## src/rtl/pipe_decoder.sv

```systemverilog
// Registered instruction decoder with a valid/ready input, a DEPTH-entry output FIFO,
// a flush for redirects and a saturating count of illegal instructions accepted.
module pipe_decoder #(
    parameter int unsigned DEPTH    = 2,
    parameter int unsigned PC_W     = 32,
    parameter int unsigned ALU_OP_W = 5,
    parameter int unsigned CNT_W    = 16
) (
    input  logic                clk,
    input  logic                rst,
    input  logic                flush,
    input  logic                in_valid,
    output logic                in_ready,
    input  logic [31:0]         in_instr,
    input  logic [PC_W-1:0]     in_pc,
    output logic                out_valid,
    input  logic                out_ready,
    output logic [PC_W-1:0]     out_pc,
    output logic [ALU_OP_W-1:0] out_alu_op,
    output logic [8:0]          out_flags,
    output logic [4:0]          out_rs,
    output logic [4:0]          out_rt,
    output logic [4:0]          out_rd,
    output logic [4:0]          out_shamt,
    output logic [15:0]         out_imm,
    output logic [25:0]         out_target,
    output logic [CNT_W-1:0]    illegal_cnt
);

    localparam int unsigned AW = $clog2(DEPTH);
    // Entry layout: {pc, alu_op, flags, instr[25:0]}; all register/imm fields come from instr[25:0].
    localparam int unsigned EW = PC_W + ALU_OP_W + 9 + 26;

    logic [AW:0]        wr_ptr_q, rd_ptr_q;
    logic [EW-1:0]      mem_q [DEPTH];
    logic [CNT_W-1:0]   cnt_q;
    logic [ALU_OP_W-1:0] dec_alu;
    logic [8:0]         dec_flags;
    logic [5:0]         op, funct;
    logic               full, empty, push, pop;
    logic [EW-1:0]      head;

    assign op    = in_instr[31:26];
    assign funct = in_instr[5:0];

    // Decode op/funct into alu_op and one-hot flags; anything unlisted is illegal.
    always_comb begin
        dec_alu   = '0;
        dec_flags = '0;
        case (op)
            6'b000000: begin
                case (funct)
                    6'b100000: begin dec_flags[0] = 1'b1; dec_alu = ALU_OP_W'(0); end
                    6'b100010: begin dec_flags[0] = 1'b1; dec_alu = ALU_OP_W'(1); end
                    6'b100100: begin dec_flags[0] = 1'b1; dec_alu = ALU_OP_W'(2); end
                    6'b100101: begin dec_flags[0] = 1'b1; dec_alu = ALU_OP_W'(3); end
                    6'b100110: begin dec_flags[0] = 1'b1; dec_alu = ALU_OP_W'(4); end
                    6'b000000: begin dec_flags[1] = 1'b1; dec_alu = ALU_OP_W'(5); end
                    6'b001010: begin dec_flags[2] = 1'b1; dec_alu = ALU_OP_W'(6); end
                    default:   dec_flags[8] = 1'b1;
                endcase
            end
            6'b100011: dec_flags[3] = 1'b1;
            6'b101011: dec_flags[4] = 1'b1;
            6'b000010: dec_flags[7] = 1'b1;
            6'b111110: begin dec_flags[5] = 1'b1; dec_alu = ALU_OP_W'(1); end
            6'b111111: begin dec_flags[6] = 1'b1; dec_alu = ALU_OP_W'(2); end
            default:   dec_flags[8] = 1'b1;
        endcase
    end

    assign full  = (wr_ptr_q[AW] != rd_ptr_q[AW]) && (wr_ptr_q[AW-1:0] == rd_ptr_q[AW-1:0]);
    assign empty = (wr_ptr_q == rd_ptr_q);
    // A push offered during flush is dropped, so it is neither stored nor counted.
    assign push  = in_valid && !full && !flush;
    assign pop   = out_ready && !empty && !flush;

    // FIFO pointers, storage and illegal counter; reset clears storage so outputs read 0.
    always_ff @(posedge clk) begin
        if (rst) begin
            wr_ptr_q <= '0;
            rd_ptr_q <= '0;
            cnt_q    <= '0;
            for (int i = 0; i < DEPTH; i++) begin
                mem_q[i] <= '0;
            end
        end else begin
            if (flush) begin
                wr_ptr_q <= '0;
                rd_ptr_q <= '0;
            end else begin
                if (push) begin
                    mem_q[wr_ptr_q[AW-1:0]] <= {in_pc, dec_alu, dec_flags, in_instr[25:0]};
                    wr_ptr_q <= wr_ptr_q + 1'b1;
                end
                if (pop) begin
                    rd_ptr_q <= rd_ptr_q + 1'b1;
                end
            end
            if (push && dec_flags[8] && (cnt_q != '1)) begin
                cnt_q <= cnt_q + 1'b1;
            end
        end
    end

    // Present the head entry; when empty this is a stale slot and must be ignored.
    always_comb begin
        head       = mem_q[rd_ptr_q[AW-1:0]];
        out_pc     = head[EW-1 -: PC_W];
        out_alu_op = head[35 +: ALU_OP_W];
        out_flags  = head[34:26];
        out_target = head[25:0];
        out_rs     = head[25:21];
        out_rt     = head[20:16];
        out_rd     = head[15:11];
        out_shamt  = head[10:6];
        out_imm    = head[15:0];
    end

    assign in_ready    = !full;
    assign out_valid   = !empty;
    assign illegal_cnt = cnt_q;

endmodule

```

## config.mk

```make
export PLATFORM = ihp-sg13g2
export DESIGN_NAME = pipe_decoder
export DESIGN_NICKNAME = d
export VERILOG_FILES = /design/src/rtl/pipe_decoder.sv
export SDC_FILE = /design/constraint.sdc
export NUM_CORES = 1
export LEC_CHECK = 0
export BUFFER_PORTS_ARGS = -buffer_cell sg13g2_buf_2
export CORE_MARGIN = 22
export CORE_UTILIZATION = 55
export CTS_CLUSTER_SIZE = 5
export DETAILED_ROUTE_END_ITERATION = 8
export PLACE_DENSITY_LB_ADDON = 0.25
export SLEW_MARGIN = 40
export SYNTH_ARGS = -nofsm -noshare
export SYNTH_HDL_FRONTEND = slang
export SYNTH_SLANG_ARGS = --single-unit
```

## constraint.sdc

```tcl
create_clock -name clk -period 2.1 [get_ports clk]
set_input_delay 0.42 -clock clk [delete_from_list [all_inputs] [get_ports clk]]
set_output_delay 0.42 -clock clk [all_outputs]
set_load 0.05 [all_outputs]
```

==> results of run 1 <==
Yosys cell counts, drive strengths merged, types with 8 or more instances:
cell    count
dfrbpq    161
nand2     150
buf        99
a21oi      77
mux2       76
inv        72
a22oi      63
nor2       26
o21ai      26
nor3       17
nand3      13
or3         9
nor2b       8
worst reg2reg max path, delay by kind of cell, from the launching register on:
kind	cells	stage delay, ps
buf+inv	3	410
simple gates	2	350
compound gates	2	330
flops	1	250
xor+xnor	1	220
state kept, by name, summed over array words and instances, names as in the netlist, named ones only:
register,count
mem_q,140
illegal_cnt,16
rd_ptr_q,2
wr_ptr_q,2
area by class of cell:
| class | instances | area (um^2) | area share |
|---|---|---|---|
| multi-input combinational | 502 | 5240 | 0.282 |
| tie | 163 | 1180 | 0.0637 |
| clock buffer | 49 | 1500 | 0.0809 |
| sequential | 161 | 7890 | 0.424 |
| inverter | 72 | 392 | 0.0211 |
| timing repair buffer | 273 | 2370 | 0.128 |
| clock inverter | 1 | 5.44 | 0.000293 |
where the power goes:
part | switching, uW | total (uW) | internal [uW]
clock network | 998 | 3260 | 2260
registers | 24.7 | 4270 | 4240
logic | 360 | 518 | 158
metal layers:
| metal | share of wire | up-vias |
|---|---|---|
| Metal5 | 0.00064 | - |
| Metal3 | 0.43 | 127 |
| Metal2 | 0.55 | 3016 |
| Metal4 | 0.021 | 3 |
| Metal1 | - | 3505 |
stage by stage:
stage	hold WS (ps)	total power [uW]
4_1_cts	187	8070
3_5_place_dp	284	4810
3_3_place_gp	273	4800
2_1_floorplan	262	4670
5_1_grt	189	8250
6_report	226	8040
kinds of logic after synthesis:
| group | count (synthesis) | share of synthesized area |
|---|---|---|
| XOR/XNOR | 9 | 0.00892 |
| multiplexers | 76 | 0.0942 |
| other | 2 | 0.000991 |
| AO/OA/AOI/OAI | 168 | 0.113 |
| AND/OR/NAND/NOR | 249 | 0.141 |
| flip-flops | 161 | 0.539 |
| buffers and inverters | 171 | 0.103 |
worst max-delay path by stage:
stage | from | endpoint | slack, ps | cells after the start
2_1_floorplan | in_instr[2] | illegal_cnt[3] | 640 | 9
3_3_place_gp | in_instr[29] | illegal_cnt[12] | 270 | 8
3_5_place_dp | in_instr[29] | illegal_cnt[12] | 230 | 8
4_1_cts | flip-flop | out_pc[14] | 140 | 4
5_1_grt | flip-flop | out_pc[14] | 80 | 4
6_report | flip-flop | out_pc[14] | 170 | 4
==> impl_metrics.yaml, run 1 <==
hold_path:
  min_to: "mem_q[1][16]"
  min_path_type: "input port to flip-flop"
  min-delay-start: "in_instr[16]"
  hold_depth: 3
cells_and_area:
  fillers: 1199
  instances_no_fill: 1221
  fin_util: 0.719
  layout_common_cells: "buf_2 (199), dfrbpq_1 (161), tiehi (161)"
  nets: 1291
  fin_area_um2: 18600
  drive_gt1_frac: 0.215
  area_delta_synth_final_pct: 26.9
  final_common_cell: "buf_2"
  num_antenna_cells: 0
grt:
  grt_pass1_wl_um: 47700
  grt_util_all_layers: 0.0970
  grt_max_degree: 17
  metal3_usage: 0.148
  antenna_found_initial: 0
  grt_util_metal4: 0.000416
  grt_pass1_vias: 7003
  overflow: 0
  grt_util_metal2: 0.251
  grt_most_used_layer: "Metal2"
yosys:
  ys_warn_count: 1
  synth_top_cell_by_area: "dfrbpq_1"
  synth_cell_type_count: 37
  synth_area_leaders: "dfrbpq_1 (54%), mux2_1 (9.4%), nand2_1 (7.4%)"
  synthCells: 836
  yosys.area.top_type_share: 0.539
  synthFlopType: "dfrbpq_1"
  ys_seq_elements: 161
  syn_area_um2: 14600
  ys_seq_area_frac: 0.539
  avgSynthCellArea_um2: 17.5
critical_path:
  end_kind: "primary output"
  ff2ff_path_depth: 8
  r2r_start: "wr_ptr_q[0]"
  cp-start-kind: "flip-flop"
  critPathMaxFanout: 8
  timing.rr.end: "mem_q[0][9]"
  critical_path_buf_inv_count: 3
  crit_required_ps: 1680
  critPathMaxStageDelay_ps: 290
  critPathTopFamily: "buffers and inverters"
  arrival_ps: 1510
  cp_common_cell: "buf_2"
  worstSetupPathType: "flip-flop to primary output"
  rrSetupSlack_ps: 430
  crit_chain: "buf_2, buf_1, mux2_1, buf_2"
  cpMaxStageDelayCell: "dfrbpq_1"
clocking:
  cts_resized: 0
  cts_setup_buffers: 0
  cts.sinks: 161
  clock_latency_ps: 370
  cts_tree: "built"
  cts_made_buffers: 49
  hold_buffers: 0
  clock_path_buffers: 3
  clk_pin_slew_ps: 20
  root_buffer: "buf_8"
  h-tree-depth: 5
routing:
  dr.pass1.iters: 5
  vias_per_cell: 5.45
  wl_per_cell_um: 25.6
  drc: 0
  route.metal3.wl_um: 13500
  routed_wl_um: 31300
  wl_metal4_um: 655
  vias: 6651
  ant_nets: 0
  metal2_length_um: 17100
  drt_iter0_markers: 333
timing:
  tns_ps: 0
  finalSetupViolCount: 0
  period_share: 0.919
  worstMarginPinSlew_ps: 367
  setup_slack_ps: 169
  period_minus_slack_ps: 1930
  slew_headroom: 0.854
  drv_fanout: 1
  finClkSkew_ps: 10.8
  hold_violations: 0
  slew_violations: 0
  fmax_mhz: 518
  rsz0062_at_grt: "false"
floorplan:
  start_util: 0.567
  die_area_um2: 42900
  fp.dieW_um: 207
  rows: 42
  die_h_um: 207
  tap_cells: 0
  coreArea_um2: 25800
  ioPinCount: 195
place:
  dpl-instance-area_um2: 17100
  port_buffers: 192
  dp_hpwl_um: 24400
  preCtsSetupSlack_ps: 232
  gp_congestion: 0.554
  dp.cells: 1171
pwr:
  p_per_area_nw_per_um2: 433
  p_leak_uw: 0.568
  ir_worst_vdd_mv: 6.95
run:
  cap_violations: 0
status:
  outcome: "complete, but fails checks"
  failed_checks: "fanout limit"
Power figures use the tool's default switching activity.
==> inputs of run 2 (changes only) <==
==> constraint.sdc (replaced) <==
create_clock -name clk -period 2.25 [get_ports clk]
set_input_delay 0.45 -clock clk [delete_from_list [all_inputs] [get_ports clk]]
set_output_delay 0.45 -clock clk [all_outputs]
set_load 0.05 [all_outputs]
==> run 2 against run 1 <==
The run still ends with fanout limit unresolved. First-iteration DRC count shrank 18%. Via count shrank 0.68%. Cell area fell by 0.20%. Cell count about the same. Wire length down 1.7%. Clock skew shrank 3.6 ps. Power is 6.7% lower. Register-to-register slack improved by 220 ps. Core utilization is 0.14 points lower.
==> impl_metrics.yaml, run 2 (synthesis results as in run 1) <==
timing:
  tns_ps: 0
  rsz0062_at_grt: "false"
  period_share: 0.847
  hold_violations: 0
  worstMarginPinSlew_ps: 421
  drv_fanout: 1
  slew_violations: 0
  slew_headroom: 0.832
  finalSetupViolCount: 0
  finClkSkew_ps: 7.21
  period_minus_slack_ps: 1910
  fmax_mhz: 525
pwr:
  p_leak_uw: 0.571
  switchingPower_uw: 1290
  power_uw: 7500
  power_frac_comb: 0.064
  clkPwrFrac: 0.405
  p_int_uw: 6210
  power_frac_seq: 0.531
  swShare: 0.172
  p_per_area_nw_per_um2: 404
  ir_worst_vdd_mv: 10.6
cells_and_area:
  layout_common_cells: "buf_2 (200), dfrbpq_1 (161), tiehi (161)"
  fillers: 1195
  multi_input_area_um2: 5240
  seq_area_um2: 7890
  final_common_cell: "buf_2"
  largest_register: "mem_q"
  nets: 1290
  num_antenna_cells: 0
  area_delta_synth_final_pct: 26.6
  drive_gt1_frac: 0.214
  largest_register_ff_count: 140
routing:
  wl_metal4_um: 574
  drc: 0
  routed_wl_um: 30700
  drt_iter0_markers: 273
  ant_nets: 0
  dr.pass1.iters: 4
  vias_per_cell: 5.41
  wl_per_cell_um: 25.2
  metal2_length_um: 17100
  route.metal3.wl_um: 13100
  vias: 6606
critical_path:
  crit_required_ps: 1800
  end_kind: "primary output"
  ff2ff_path_depth: 7
  arrival_ps: 1460
  rrSetupSlack_ps: 650
  cp-start-kind: "flip-flop"
  r2r_start: "wr_ptr_q[0]"
  critPathMaxFanout: 8
  timing.rr.end: "mem_q[1][59]"
  worstSetupPathType: "flip-flop to primary output"
clocking:
  h-tree-depth: 5
  root_buffer: "buf_8"
  cts_resized: 0
  cts_setup_buffers: 0
  clk_pin_slew_ps: 30
  cts_tree: "built"
  clock_path_buffers: 3
  clock_latency_ps: 370
  cts_made_buffers: 49
  hold_buffers: 0
  cts.sinks: 161
floorplan:
  rows: 42
  fp.dieW_um: 207
  die_area_um2: 42900
  start_util: 0.567
  coreArea_um2: 25800
  die_h_um: 207
  tap_cells: 0
  ioPinCount: 195
status:
  failed_checks: "fanout limit"
  outcome: "complete, but fails checks"
grt:
  antenna_found_initial: 0
  grt_max_degree: 17
  grt_pass1_wl_um: 46700
  grt_util_all_layers: 0.0948
  grt_pass1_vias: 6861
  overflow: 0
run:
  cap_violations: 0
hold_path:
  min_path_type: "input port to flip-flop"
  min_to: "mem_q[1][10]"
  min-delay-start: "in_instr[10]"
  hold_depth: 3
place:
  port_buffers: 192
  dp_hpwl_um: 23900
  gp_congestion: 0.550
## run 2: cell types whose count changed in the layout (fill, tap and decap cells not counted)
cell / delta
buf_2: +1
buf_1: +1
buf_4: -2
buf_8: -1
## run 2: final cells by class
type / instances / share of cell area
Clock buffer: 49 / 0.0811
Clock inverter: 1 / 0.000293
Inverter: 72 / 0.0211
Multi-Input combinational cell: 502 / 0.283
Sequential cell: 161 / 0.425
Tie cell: 163 / 0.0638
Timing Repair Buffer: 272 / 0.126
## run 2: through the flow
| step | hold WS (ps) | util | area, um^2 | worst slack [ps] | cells |
|---|---|---|---|---|---|
| after detailed placement | 278 | 0.660 | 17000 | 279 | 1170 |
| after global placement | 272 | 0.660 | 17000 | 301 | 1170 |
| after global routing | 219 | 0.718 | 18500 | 198 | 1220 |
| final | 258 | 0.718 | 18500 | 345 | 1220 |
| after CTS | 225 | 0.718 | 18500 | 299 | 1220 |
| after floorplan | 262 | - | 15800 | 757 | 997 |
## run 2: worst max path at each step
stage                     start             end  slack [ps]  cells past startpoint
floorplan           in_instr[2]  illegal_cnt[3]         760                      9
finish                flip-flop  out_target[16]         340                      4
global route          flip-flop       out_rd[4]         200                      4
detailed placement  in_instr[1]  illegal_cnt[5]         280                      9
CTS                   flip-flop  out_target[23]         300                      4
global placement    in_instr[2]  illegal_cnt[4]         300                      9
## run 2: power by group through the flow
stage / Combinational (uW) / Sequential, uW / Clock (uW)
6_report: 478 / 3980 / 3040
3_5_place_dp: 473 / 4010 / 0
2_1_floorplan: 351 / 4010 / 0
4_1_cts: 476 / 3980 / 3070
5_1_grt: 517 / 3980 / 3190
3_3_place_gp: 467 / 4010 / 0
## run 2: worst max-delay path, cell delays in order, from the launching register on
cell,delay [ps]
dfrbpq_1,300
buf_2,210
buf_1,210
mux2_1,220
buf_2,150
## run 2: layer usage
metal,vias to the layer above,track usage,share of wire
Metal5,-,0,0
Metal2,2982,0.245,0.56
Metal3,120,0.145,0.43
Metal4,0,0.00167,0.019
Metal1,3504,-,-
